--- config.mk ---
export PLATFORM = ihp-sg13g2
export DESIGN_NAME = alu_cmd_issuer
export DESIGN_NICKNAME = d
export VERILOG_FILES = /design/src/rtl/alu_cmd_issuer.sv
export SDC_FILE = /design/constraint.sdc
export NUM_CORES = 1
export LEC_CHECK = 0
export BUFFER_PORTS_ARGS = -buffer_cell sg13g2_buf_2
export CAP_MARGIN = 5
export CORE_UTILIZATION = 55
export CTS_CLUSTER_DIAMETER = 150
export DETAILED_ROUTE_END_ITERATION = 8
export PLACE_DENSITY = 0.87
export SYNTH_ARGS = -nofsm -noshare
export SYNTH_HDL_FRONTEND = slang
export SYNTH_SLANG_ARGS = --single-unit
--- constraint.sdc ---
create_clock -name clk -period 2.02 [get_ports clk]
set_input_delay 0.101 -clock clk [delete_from_list [all_inputs] [get_ports clk]]
set_output_delay 0.101 -clock clk [all_outputs]
set_load 0.03 [all_outputs]
--- src/rtl/alu_cmd_issuer.sv ---
// alu_cmd_issuer: command front-end for the 16-bit registered ALU.
// Takes one tagged request at a time and drives the ALU from registers.
// It waits out the ALU's one-clock result latency, then captures the result
// and class flags into a response register with its own valid/ready handshake.
// Illegal opcodes and divide-by-zero are screened at acceptance. Such requests
// reach the ALU as the no-op opcode and return a synthesised error response.
//
// Timing for a request accepted on edge E:
//   edge E   : operands, opcode and tag registered; state -> ISSUE
//   edge E+1 : ALU samples alu_a/alu_b/alu_fun; state -> WAIT
//   edge E+2 : result captured, rsp_valid rises; state -> RESP
// IDLE, ISSUE, WAIT and RESP each last at least one cycle, so one operation
// takes at least four cycles.
module alu_cmd_issuer #(
    parameter int TAG_W = 4,
    parameter int CNT_W = 16
) (
    input  logic             clk,
    input  logic             rst_n,
    // request handshake
    input  logic             cmd_valid,
    output logic             cmd_ready,
    input  logic [3:0]       cmd_fun,
    input  logic [15:0]      cmd_a,
    input  logic [15:0]      cmd_b,
    input  logic [TAG_W-1:0] cmd_tag,
    // ALU operand side
    output logic [15:0]      alu_a,
    output logic [15:0]      alu_b,
    output logic [3:0]       alu_fun,
    // ALU result side
    input  logic [15:0]      alu_out,
    input  logic             alu_carry,
    input  logic             alu_arith,
    input  logic             alu_logic,
    input  logic             alu_cmp,
    input  logic             alu_shift,
    // response handshake
    output logic             rsp_valid,
    input  logic             rsp_ready,
    output logic [15:0]      rsp_data,
    output logic             rsp_carry,
    output logic [3:0]       rsp_class,
    output logic             rsp_err,
    output logic [TAG_W-1:0] rsp_tag,
    // statistics
    output logic [CNT_W-1:0] op_count
);

    typedef enum logic [1:0] {
        ST_IDLE,
        ST_ISSUE,
        ST_WAIT,
        ST_RESP
    } state_t;

    localparam logic [3:0]  FUN_DIV       = 4'b0011;
    localparam logic [3:0]  FUN_NOP       = 4'b1111;
    localparam logic [15:0] DIV0_DATA     = 16'hFFFF;
    localparam logic [3:0]  DIV0_CLASS    = 4'b0001;
    localparam logic [CNT_W-1:0] CNT_MAX  = '1;

    state_t             r_state;
    logic [15:0]        r_alu_a;
    logic [15:0]        r_alu_b;
    logic [3:0]         r_alu_fun;
    logic               r_err;
    logic               r_div0;
    logic [TAG_W-1:0]   r_tag;
    logic               r_rsp_valid;
    logic [15:0]        r_rsp_data;
    logic               r_rsp_carry;
    logic [3:0]         r_rsp_class;
    logic               r_rsp_err;
    logic [TAG_W-1:0]   r_rsp_tag;
    logic [CNT_W-1:0]   r_op_count;

    // Request screening, evaluated on the accept cycle only.
    logic w_illegal;
    logic w_div0;
    logic w_accept;
    logic w_rsp_done;
    logic [3:0] w_alu_class;

    assign w_illegal   = (cmd_fun == FUN_NOP);
    assign w_div0      = (cmd_fun == FUN_DIV) && (cmd_b == 16'h0000);
    assign w_accept    = cmd_valid && (r_state == ST_IDLE);
    assign w_rsp_done  = r_rsp_valid && rsp_ready;
    assign w_alu_class = {alu_shift, alu_cmp, alu_logic, alu_arith};

    // Ready depends on state alone, so a request is never half-accepted.
    assign cmd_ready = (r_state == ST_IDLE);

    assign alu_a     = r_alu_a;
    assign alu_b     = r_alu_b;
    assign alu_fun   = r_alu_fun;
    assign rsp_valid = r_rsp_valid;
    assign rsp_data  = r_rsp_data;
    assign rsp_carry = r_rsp_carry;
    assign rsp_class = r_rsp_class;
    assign rsp_err   = r_rsp_err;
    assign rsp_tag   = r_tag_out();
    assign op_count  = r_op_count;

    function automatic logic [TAG_W-1:0] r_tag_out();
        return r_rsp_tag;
    endfunction

    // Issuer state machine with every output registered.
    always_ff @(posedge clk) begin
        // NOTE: a synchronous reset clears every register here, including the
        // response payload. An operation in flight is simply dropped.
        if (!rst_n) begin
            r_state     <= ST_IDLE;
            r_alu_a     <= 16'h0000;
            r_alu_b     <= 16'h0000;
            r_alu_fun   <= FUN_NOP;
            r_err       <= 1'b0;
            r_div0      <= 1'b0;
            r_tag       <= '0;
            r_rsp_valid <= 1'b0;
            r_rsp_data  <= 16'h0000;
            r_rsp_carry <= 1'b0;
            r_rsp_class <= 4'b0000;
            r_rsp_err   <= 1'b0;
            r_rsp_tag   <= '0;
            r_op_count  <= '0;
        end else begin
            // NOTE: non-blocking assignments throughout. Every register updates
            // from the values present before the edge, whatever the statement order.
            case (r_state)
                ST_IDLE: begin
                    if (w_accept) begin
                        r_alu_a <= cmd_a;
                        r_tag   <= cmd_tag;
                        if (w_div0) begin
                            r_alu_b   <= 16'h0000;
                            r_alu_fun <= FUN_NOP;
                            r_err     <= 1'b1;
                            r_div0    <= 1'b1;
                        end else if (w_illegal) begin
                            r_alu_b   <= cmd_b;
                            r_alu_fun <= FUN_NOP;
                            r_err     <= 1'b1;
                            r_div0    <= 1'b0;
                        end else begin
                            r_alu_b   <= cmd_b;
                            r_alu_fun <= cmd_fun;
                            r_err     <= 1'b0;
                            r_div0    <= 1'b0;
                        end
                        r_state <= ST_ISSUE;
                    end
                end

                ST_ISSUE: begin
                    // The ALU registers its operands at the end of this cycle.
                    r_state <= ST_WAIT;
                end

                ST_WAIT: begin
                    if (!r_err) begin
                        r_rsp_data  <= alu_out;
                        r_rsp_carry <= alu_carry;
                        r_rsp_class <= w_alu_class;
                    end else if (r_div0) begin
                        r_rsp_data  <= DIV0_DATA;
                        r_rsp_carry <= 1'b0;
                        r_rsp_class <= DIV0_CLASS;
                    end else begin
                        r_rsp_data  <= 16'h0000;
                        r_rsp_carry <= 1'b0;
                        r_rsp_class <= 4'b0000;
                    end
                    r_rsp_err   <= r_err;
                    r_rsp_tag   <= r_tag;
                    r_rsp_valid <= 1'b1;
                    r_state     <= ST_RESP;
                end

                ST_RESP: begin
                    // Payload is held untouched until the consumer takes it.
                    if (w_rsp_done) begin
                        r_rsp_valid <= 1'b0;
                        if (r_op_count != CNT_MAX) begin
                            r_op_count <= r_op_count + 1'b1;
                        end
                        r_state <= ST_IDLE;
                    end
                end

                default: begin
                    r_state <= ST_IDLE;
                end
            endcase
        end
    end

endmodule
==> Word-level counts from Yosys, hierarchy flattened <==
Cells that the tools add are included.
{ "op_classes": {"n_addsub": 1, "n_eq_ne": 8, "mux": 16, "n_reduce_logical": 10} }
{ "op_table": {"columns": ["cell", "count"], "rows": [
  ["$mux 16", 3],
  ["$add 16x1->16 const B", 1],
  ["$logic_not 16->1", 1],
  ["$ne 16x16->1 const B", 1],
  ["$mux 4", 3],
  ["$pmux 2 s4", 1],
  ["$mux 1", 6],
  ["$reduce_and 2->1", 3],
  ["$eq 2x2->1 const B", 2],
  ["$eq 4x2->1 const B", 1],
  ["$eq 4x4->1 const B", 1],
  ["$mux 2", 2],
  ["$logic_and 1x1->1", 3],
  ["$reduce_and 3->1", 1],
  ["$eq 2x1->1 const B", 1],
  ["$logic_not 2->1", 1],
  ["$ne 2x1->1 const B", 1],
  ["$ne 2x2->1 const B", 1],
  ["$pmux 1 s2", 1],
  ["$reduce_bool 2->1", 1]
]} }
{ "word_totals": {"register_bits": 87, "inputBits": 65, "output_inout_bits": 80, "wordCells": 49} }

==> Logic depth before layout (Yosys ltp) <==
Gate-level depths: netlist of the first run.
{ "depth": {"ltp_word": 4, "mapped_depth": 6, "mapped_depth_nobuf": 4} }

==> Least setup slack after synthesis of the first run <==
Ideal clock, no wire load.
{ "synth_timing": {"path_type": "register to register", "startpoint": "reg r_rsp_valid (netlist: rsp_valid)", "endpoint": "reg r_op_count[9] (netlist: op_count[9])", "setup_ps": 122, "arrival_time_ps": 1085, "required_time_ps": 1898, "path_slack_ps": 813, "path_stages_with_launch": 6, "n_path_buf": 1, "period_less_slack_ps": 1207, "path_cell_list": "dfrbpq_1 -> nand4_1 -> or3_1 -> buf_1 -> nor4_1 -> mux2_1"} }
{ "synth_via": {"elab_chain_cells": 2} }
{ "synth_rtl": {"columns": ["item", "line_no", "rtl"], "rows": [
  ["from (decl)", "70", "logic r_rsp_valid;"],
  ["from (signal assigned)", "121", "r_rsp_valid <= 1'b0;"],
  ["from (signal assigned)", "177", "r_rsp_valid <= 1'b1;"],
  ["from (signal assigned)", "184", "r_rsp_valid <= 1'b0;"],
  ["$logic_and 1x1->1", "88", "assign w_rsp_done = r_rsp_valid && rsp_ready;"],
  ["$reduce_and 3->1 (no source line)", null, null],
  ["to (signal assigned)", "186", "r_op_count <= r_op_count + 1'b1;"],
  ["to (decl)", "76", "logic [CNT_W-1:0] r_op_count;"]
]} }
No other way between the ends.
A chain may end at the register's enable or synchronous reset.

==> Final worst setup path of the first run <==
{ "layout_timing": {"startpoint": "reg r_state[1]", "endpoint": "reg r_rsp_class[0] (netlist: rsp_class[0])"} }
{ "layout_via": {"elab_chain_cells": 1} }
{ "layout_rtl": {"columns": ["item", "line_no", "rtl"], "rows": [
  ["from (decl)", "63", "state_t r_state;"],
  ["from (signal assigned)", "114", "r_state <= ST_IDLE;"],
  ["from (signal assigned)", "152", "r_state <= ST_ISSUE;"],
  ["from (signal assigned)", "158", "r_state <= ST_WAIT;"],
  ["$eq 2x2->1", "131", "case (r_state)"],
  ["to (signal assigned)", "165", "r_rsp_class <= w_alu_class;"],
  ["to (decl)", "73", "logic [3:0] r_rsp_class;"]
]} }
No other way between the ends.

==> results.cfg, run 1 <==
[sta]
fanout_violations = 1
worst_pin_slew_ps = 352
hold_viol = 0
period_minus_slack_ps = 1530
setup-tns-final_ps = 0
max_freq_mhz = 653
fin_skew_ps = 3.43
drv_slew = 0
rsz0062_at_grt = false
setup_ws_ps = 489
slew_headroom_pct = 86.0
setup_viol = 0
period_share_pct = 75.8

[drt]
first_pass_iters = 5
wl_per_cell_um = 25.3
drt_wl_total_um = 19000
vias = 4215
final_antenna_net_count = 0
avgViaCountPerCell = 5.61
drc_errors = 0
drt_iter0_drc = 283

[power]
ir_drop_mv = 5.65
p_int_mw = 3.25
power.density_nw_per_um2 = 376
switching_share_pct = 19.0
leakage_nw = 228
combPwrFrac_pct = 12.0
pwr-share-clk_pct = 26.4
seqPwrFrac_pct = 61.6
p_sw_mw = 0.764

[clocking]
path_clk_slew_ps = 40
h-tree-depth = 4
clockRootBuffer = buf_4
clk_latency_ps = 330
cts.sinks = 87
cts_tree = done
cts_resized = 0
cts_made_buffers = 17
cts.path.max_buffers = 2
post-cts-setup-buffers = 0

[floorplanning]
io_pins = 145
n_tap_cell = 0
initial_utilization_pct = 56.1
die_area_um2 = 22500
chipWidth_um = 150
row_count = 30
core-area_um2 = 13000
die_h_um = 150

[setup_path]
reg2reg_slack_ps = 490
crit_required_ps = 2240
path_max_fanout = 8
rr_endpoint = rsp_class[0]
critPathLaunch = r_state[1]
critical_path_class = reg2reg
cp-end-kind = flop
r2r_start = r_state[1]
cp.arrival_ps = 1750
r2r_cells = 6
critPathLaunchType = flop

[synth]
ys_seq_elements = 87
synth.avg_cell_area_um2 = 17.0
ys_warn_count = 1
ys_types = 25
netlist_instances = 428
syn_area_um2 = 7270
yosysSeqAreaShare_pct = 58.6
synth-main-ff-cell = dfrbpq_1

[worst_hold_path]
min_to = r_state[0]
min-delay-start = cmd_valid
min_path_type = in2reg
holdPathStages = 3

[placement]
io_buffer_count = 144
detailed_place_hpwl_um = 13100
place_ws_ps = 666
gp_congestion = 0.579

[outcome]
violations = fanout limit
outcome = finished, violations left

[layout]
drive_gt1_share_pct = 21.8
multi_input_area_um2 = 2770
area_growth_syn_to_layout_pct = 46.9
regArea_um2 = 4260
n_antenna_cell = 0
layout_common_cells = buf_2 (145), nand2_1 (98), dfrbpq_1 (87), tiehi (87), a21oi_1 (77)
fill_cells = 475
final_common_cell = buf_2
nets = 810

[global_route]
overflow = 0
grt_pass1_wl_um = 28700
grt_max_degree = 17
grt_use_total_pct = 11.4
grt_pass1_vias = 4163
antenna_found_initial = 0

[job]
cap_violations = 0
cell type report:
type                       instances  share of cell area [%]
timing repair buffer             240                    23.9
clock inverter                     9                   0.459
clock buffer                      17                    3.67
tie                               87                    5.91
sequential                        87                    39.9
multi-input combinational        306                    25.9
inverter                           6                   0.306
synth_stat cells (4+ instances only):
master / n / area [um2]
nand3b_1: 7 / 88.9
nand4_1: 8 / 87.1
and2_1: 13 / 118
mux2_1: 10 / 181
and3_1: 4 / 50.8
nand3_1: 7 / 63.5
nor4_1: 4 / 43.5
nand2_1: 98 / 711
nor2_1: 19 / 138
o21ai_1: 22 / 200
a21oi_1: 77 / 699
dfrbpq_1: 87 / 4260
nand2b_1: 16 / 145
inv_1: 6 / 32.7
buf_1: 28 / 203
nor3_1: 7 / 63.5
how the worst max path moves through the flow:
stage	slack (ps)	end
floorplan	810	op_count[9]
finish	490	rsp_class[0]
global route	390	rsp_class[0]
CTS	530	rsp_class[0]
global placement	750	alu_b[9]
detailed placement	670	alu_b[12]
repair_timing:
action,CTS,global route
hold buffers,59,1
setup endpoints to repair,0,0
hold endpoints to repair,57,1
metrics by stage:
stage / hold slack (ps) / area, um2 / cells / power (mW) / util, %
CTS: 2.17 / 10700 / 751 / 4.00 / 82.3
finish: 24.6 / 10700 / 752 / 4.02 / 82.5
global placement: 272 / 9260 / 666 / 2.87 / 71.5
global route: 5.55 / 10700 / 752 / 4.14 / 82.5
detailed placement: 278 / 9260 / 666 / 2.89 / 71.5
floorplan: 207 / 7890 / 514 / 2.72 / -
worst max-delay path, cell delays in order, from the launching register on:
cell           delay [ps]
dfrbpq_1              250
nor2b_1               280
buf_1                 210
buf_1                 140
o21ai_1                80
a21oi_1                80
dlygate4sd3_1         380
state kept, by name, summed over array words and instances, names as in the netlist, 2 cells and up:
signal	flops
alu_fun	4
rsp_tag	4
r_tag	4
op_count	16
r_state	2
rsp_class	4
rsp_data	16
alu_a	16
alu_b	16
power by group through the flow:
stage,clock network (mW),registers (mW),logic [mW]
floorplan,0,2.56,0.153
detailed placement,0,2.50,0.390
CTS,1.06,2.47,0.463
finish,1.06,2.48,0.482
global route,1.14,2.48,0.518
global placement,0,2.50,0.379
layer usage:
layer / up-vias / track usage (%) / routed length [um]
Metal1: 2074 / - / -
Metal5: - / 0 / 0
Metal3: 196 / 15.9 / 7490
Metal4: 0 / 0.206 / 1120
Metal2: 1945 / 31.4 / 10400
logic make-up after synthesis:
family | synth area share (%)
other | 0.0998
buffers and inverters | 3.24
DFF | 58.6
AOI/OAI and AO/OA | 12.5
and+or+nand+nor | 23.0
muxes | 2.50
Power figures use the tool's default switching activity.
==> run 2: changes to the inputs <==
- CORE_UTILIZATION: 55 -> 46
- PLACE_DENSITY: 0.87 -> 0.77
- clock period: 2.02 -> 1.3 ns (I/O delays scaled with it)
==> run 2 against run 1 <==
Effect of this change: the flow still finishes with violations (fanout limit); largest power group unchanged; highest routed layer unchanged; non-clock buffer count increased by 16; power increased by 55%; sequential share of layout area decreased by 0.73 points; largest cell class unchanged; sequential power increased by 55%; cell count increased by 2.1%; first-iteration DRC count decreased by 39%; worst hold slack improved by 24 ps; critical path type unchanged; cell area increased by 1.9%; via count decreased by 3.5%; wire length decreased by 4.8%; flip-flop and latch count unchanged; combinational power increased by 59%.
==> results.cfg, run 2 (same netlist as run 1, synthesis figures left out) <==
[sta]
fanout_violations = 1
max_freq_mhz = 818
hold_viol = 0
fin_skew_ps = 3.19
period_share_pct = 94.1
slew_headroom_pct = 86.8
setup_viol = 0
setup_ws_ps = 77.3
setup-tns-final_ps = 0
worst_pin_slew_ps = 331
period_minus_slack_ps = 1220
drv_slew = 0

[global_route]
busiest_layer = Metal2
overflow = 0
antenna_found_initial = 0
grt_max_degree = 17
grt_pass1_vias = 4076
globalRoutemetal2Util_pct = 26.0
grtUsagemetal3_pct = 13.2
grt_pass1_wl_um = 27800
use_metal4_pct = 0.105
grt_use_total_pct = 9.43

[floorplanning]
die_h_um = 161
n_tap_cell = 0
die_area_um2 = 25800
chipWidth_um = 161
row_count = 32
core-area_um2 = 15200
initial_utilization_pct = 48.0
io_pins = 145

[layout]
final_area_um2 = 10900
n_antenna_cell = 0
final_common_cell = buf_2
area_growth_syn_to_layout_pct = 49.7
fill_cells = 677
drive_gt1_share_pct = 22.3
layout_common_cells = buf_2 (147), nand2_1 (98), tiehi (87)
nets = 826

[outcome]
violations = fanout limit
outcome = finished, violations left

[setup_path]
crit_path_top_delay_cell = nand4_1
cp-end-kind = flop
critical_path_buf_inv_count = 2
cp_cell_sequence = nand4_1, nor4_2, buf_2, buf_1, a21oi_1, nor3_1
crit_required_ps = 1490
max_stage_delay_ps = 240
critPathLaunchType = flop
critPathTopFamily = simple AND/OR/NAND/NOR gates
critical_path_class = reg2reg
cp.arrival_ps = 1420
path_max_fanout = 5

[power]
p_sw_mw = 1.15
combPwrFrac_pct = 12.3
pwr-share-clk_pct = 26.0
ir_drop_mv = 13.8
switching_share_pct = 18.5
p_int_mw = 5.08
finalPower_mw = 6.23
seqPwrFrac_pct = 61.7
leakage_nw = 349
power.density_nw_per_um2 = 572

[clocking]
clk_latency_ps = 330
path_clk_slew_ps = 30
cts_tree = done
clockRootBuffer = buf_4
h-tree-depth = 4
cts.sinks = 87
cts.path.max_buffers = 2
cts_made_buffers = 17

[placement]
placed_area_um2 = 9380
io_buffer_count = 144
detailed_place_hpwl_um = 13200
place_ws_ps = 15.3
gp_congestion = 0.566

[drt]
drc_errors = 0
wl_per_cell_um = 23.5
vias = 4066
first_pass_iters = 4
drt_iter0_drc = 174
final_antenna_net_count = 0
drt_wl_total_um = 18100
avgViaCountPerCell = 5.29

[worst_hold_path]
min_path_type = in2reg

[job]
cap_violations = 0
==> run 2: cell count changes in the layout (fill, tap and decap cells not counted), sizes merged <==
cell         before  now
buf             197  210
dlygate4sd3      60   63
==> run 2: final cells by class <==
class	count	area, um2	share of cell area [%]
Clock inverter	9	49.0	0.450
Inverter	6	32.7	0.300
Clock buffer	17	392	3.60
Sequential cell	87	4260	39.2
Multi-Input combinational cell	306	2770	25.4
Timing Repair Buffer	256	2750	25.3
Tie cell	87	631	5.80
==> run 2: path summary, 6_finish.rpt <==
path	to	slack (ps)	cells after the start	startpoint
max reg2reg	op_count[13]	80	6	op_count[7]
min	alu_b[15]	50	4	cmd_b[15]
min reg2reg	rsp_carry	290	2	rsp_carry
max	op_count[13]	80	6	op_count[7]
==> run 2: metrics by stage <==
| stage | util, % | hold WS, ps | cells |
|---|---|---|---|
| 2_1_floorplan | - | 171 | 514 |
| 3_3_place_gp | 61.9 | 234 | 676 |
| 3_5_place_dp | 61.9 | 241 | 676 |
| 4_1_cts | 71.5 | 1.50 | 764 |
| 5_1_grt | 71.8 | 58.8 | 768 |
| 6_report | 71.8 | 48.4 | 768 |
==> run 2: per-layer routing <==
| layer | wire length (um) | share of wire, % |
|---|---|---|
| Metal2 | 10200 | 56 |
| Metal5 | 0 | 0 |
| Metal4 | 706 | 3.9 |
| Metal3 | 7160 | 40 |
==> run 2: repair_timing <==
action / 4_1_cts / 5_1_grt
resized for setup: 0 / 1
hold buffers: 62 / 1
hold endpoints to repair: 61 / 1
setup buffers: 0 / 3
endpoints found under the setup margin: 0 / 7
==> run 2: worst reg2reg max path, stage by stage (launching register included) <==
cell	delay, ps
dfrbpq_1	230
nand4_1	240
nor4_2	180
buf_2	130
buf_1	110
a21oi_1	80
nor3_1	110
==> run 2: power groups by stage <==
stage | combinational, mW | clock [mW] | sequential (mW)
finish | 0.764 | 1.62 | 3.84
global placement | 0.620 | 0 | 3.87
global route | 0.832 | 1.77 | 3.85
CTS | 0.748 | 1.66 | 3.84
detailed placement | 0.632 | 0 | 3.88
floorplan | 0.237 | 0 | 3.99
==> run 3: changes to the inputs <==
- PLACE_DENSITY: 0.77 -> not set
- PLACE_DENSITY_LB_ADDON: not set -> 0.1
==> run 3 against run 2 <==
Effect of this change: cell area shrank 0.58%; largest power group unchanged; the flow still finishes with violations (fanout limit); clock power is essentially flat; fmax shrank 0.91%; utilization shrank 0.42 points; critical path type unchanged.
==> results.cfg, run 3 (same netlist as run 1, synthesis figures left out) <==
[clocking]
post-cts-setup-buffers = 0
cts.sinks = 87
cts.path.max_buffers = 2
cts_tree = done
path_clk_slew_ps = 40
cts_made_buffers = 17
clockRootBuffer = buf_4
clk_latency_ps = 340
h-tree-depth = 4

[layout]
post_layout_nonfiller_instances = 763
layout_common_cells = buf_2 (151), nand2_1 (98), dfrbpq_1 (87), tiehi (87), a21oi_1 (77)
final_common_cell = buf_2
multi_input_area_um2 = 2770
regArea_um2 = 4260
nets = 821
fill_cells = 723
drive_gt1_share_pct = 22.7
n_antenna_cell = 0
area_growth_syn_to_layout_pct = 48.9
final_area_um2 = 10800

[sta]
max_freq_mhz = 810
fin_skew_ps = 4.79
period_minus_slack_ps = 1230
drv_slew = 0
slew_headroom_pct = 88.2
setup_ws_ps = 66.1
period_share_pct = 94.9
hold_slack_ps = 17.0
fanout_violations = 1
setup_viol = 0
worst_pin_slew_ps = 295
hold_viol = 0
rsz0062_at_grt = false
setup-tns-final_ps = 0

[drt]
avgViaCountPerCell = 5.02
top_layer = Metal4
wl_per_cell_um = 22.1
first_pass_iters = 4
wl_metal2_um = 9650
drc_errors = 0
dr_wl_metal3_um = 6970
final_antenna_net_count = 0
wl_metal4_um = 267
drt_iter0_drc = 182
vias = 3828
drt_wl_total_um = 16900

[setup_path]
critPathLaunchType = flop
crit_required_ps = 1520
max_stage_delay_ps = 260
crit_path_top_delay_cell = or3_1
critical_path_class = reg2reg
cp-end-kind = flop
cp_cell_sequence = nand4_1, or3_1, nor4_1, mux2_1
critPathTopFamily = simple AND/OR/NAND/NOR gates
cp.arrival_ps = 1460
critical_path_buf_inv_count = 0
path_max_fanout = 6

[outcome]
outcome = finished, violations left
violations = fanout limit

[placement]
io_buffer_count = 144
detailed_place_hpwl_um = 12500
gp_congestion = 0.550
placed_area_um2 = 9350
place_ws_ps = 104
dp.cells = 674

[floorplanning]
io_pins = 145
die_area_um2 = 25800
initial_utilization_pct = 48.0
row_count = 32
chipWidth_um = 161
n_tap_cell = 0
die_h_um = 161
core-area_um2 = 15200

[worst_hold_path]
min_path_type = in2reg

[power]
power.density_nw_per_um2 = 575
ir_drop_mv = 6.39
leakage_nw = 344

[global_route]
grt_pass1_wl_um = 27000
grt_max_degree = 17
overflow = 0
grt_pass1_vias = 4071
antenna_found_initial = 0
grt_use_total_pct = 9.12

[job]
cap_violations = 0
run 3: changes by cell type in the layout (fill, tap and decap cells not counted), sizes merged:
cell  change
buf       -5
run 3: power by group:
group | switching (mW) | internal [mW]
Sequential | 0.0525 | 3.79
Combinational | 0.414 | 0.333
Clock | 0.689 | 0.949
run 3: timing repair:
item / in CTS / in global routing
gates resized for setup: 0 / 2
hold buffers: 63 / 0
setup endpoints to repair: 0 / 6
endpoints found under the hold margin: 62 / 0
run 3: tightest hold or removal path, cell delays in order:
cell and delay [ps]:
buf_2 50, nand3b_1 80, nand2_1 60, a21oi_1 40
run 3: metrics by stage:
step                power [mW]  utilization [%]
global placement          4.49             61.7
finish                    6.23             71.4
global route              6.48             71.4
detailed placement        4.50             61.7
CTS                       6.27             71.4
floorplan                 4.22                -
run 3: layer usage:
layer,global-route usage [%],up-vias
Metal3,13.3,59
Metal4,0,0
Metal1,-,2094
Metal2,24.5,1675
Metal5,0,-
run 3: layout make-up:
type | count | area share, %
multi-input combinational | 306 | 25.6
clock inverter | 9 | 0.453
inverter | 6 | 0.302
sequential | 87 | 39.4
tie | 87 | 5.83
clock buffer | 17 | 3.62
timing repair buffer | 251 | 24.8
run 3: path summary, 6_finish.rpt:
| path | slack, ps | to | depth (start not counted) | start |
|---|---|---|---|---|
| setup reg to reg | 70 | op_count[9] | 4 | r_state[0] |
| hold / removal | 20 | alu_b[15] | 4 | cmd_b[15] |
| hold reg to reg | 290 | rsp_tag[2] | 2 | r_tag[2] |
| setup / recovery | 70 | op_count[9] | 4 | r_state[0] |
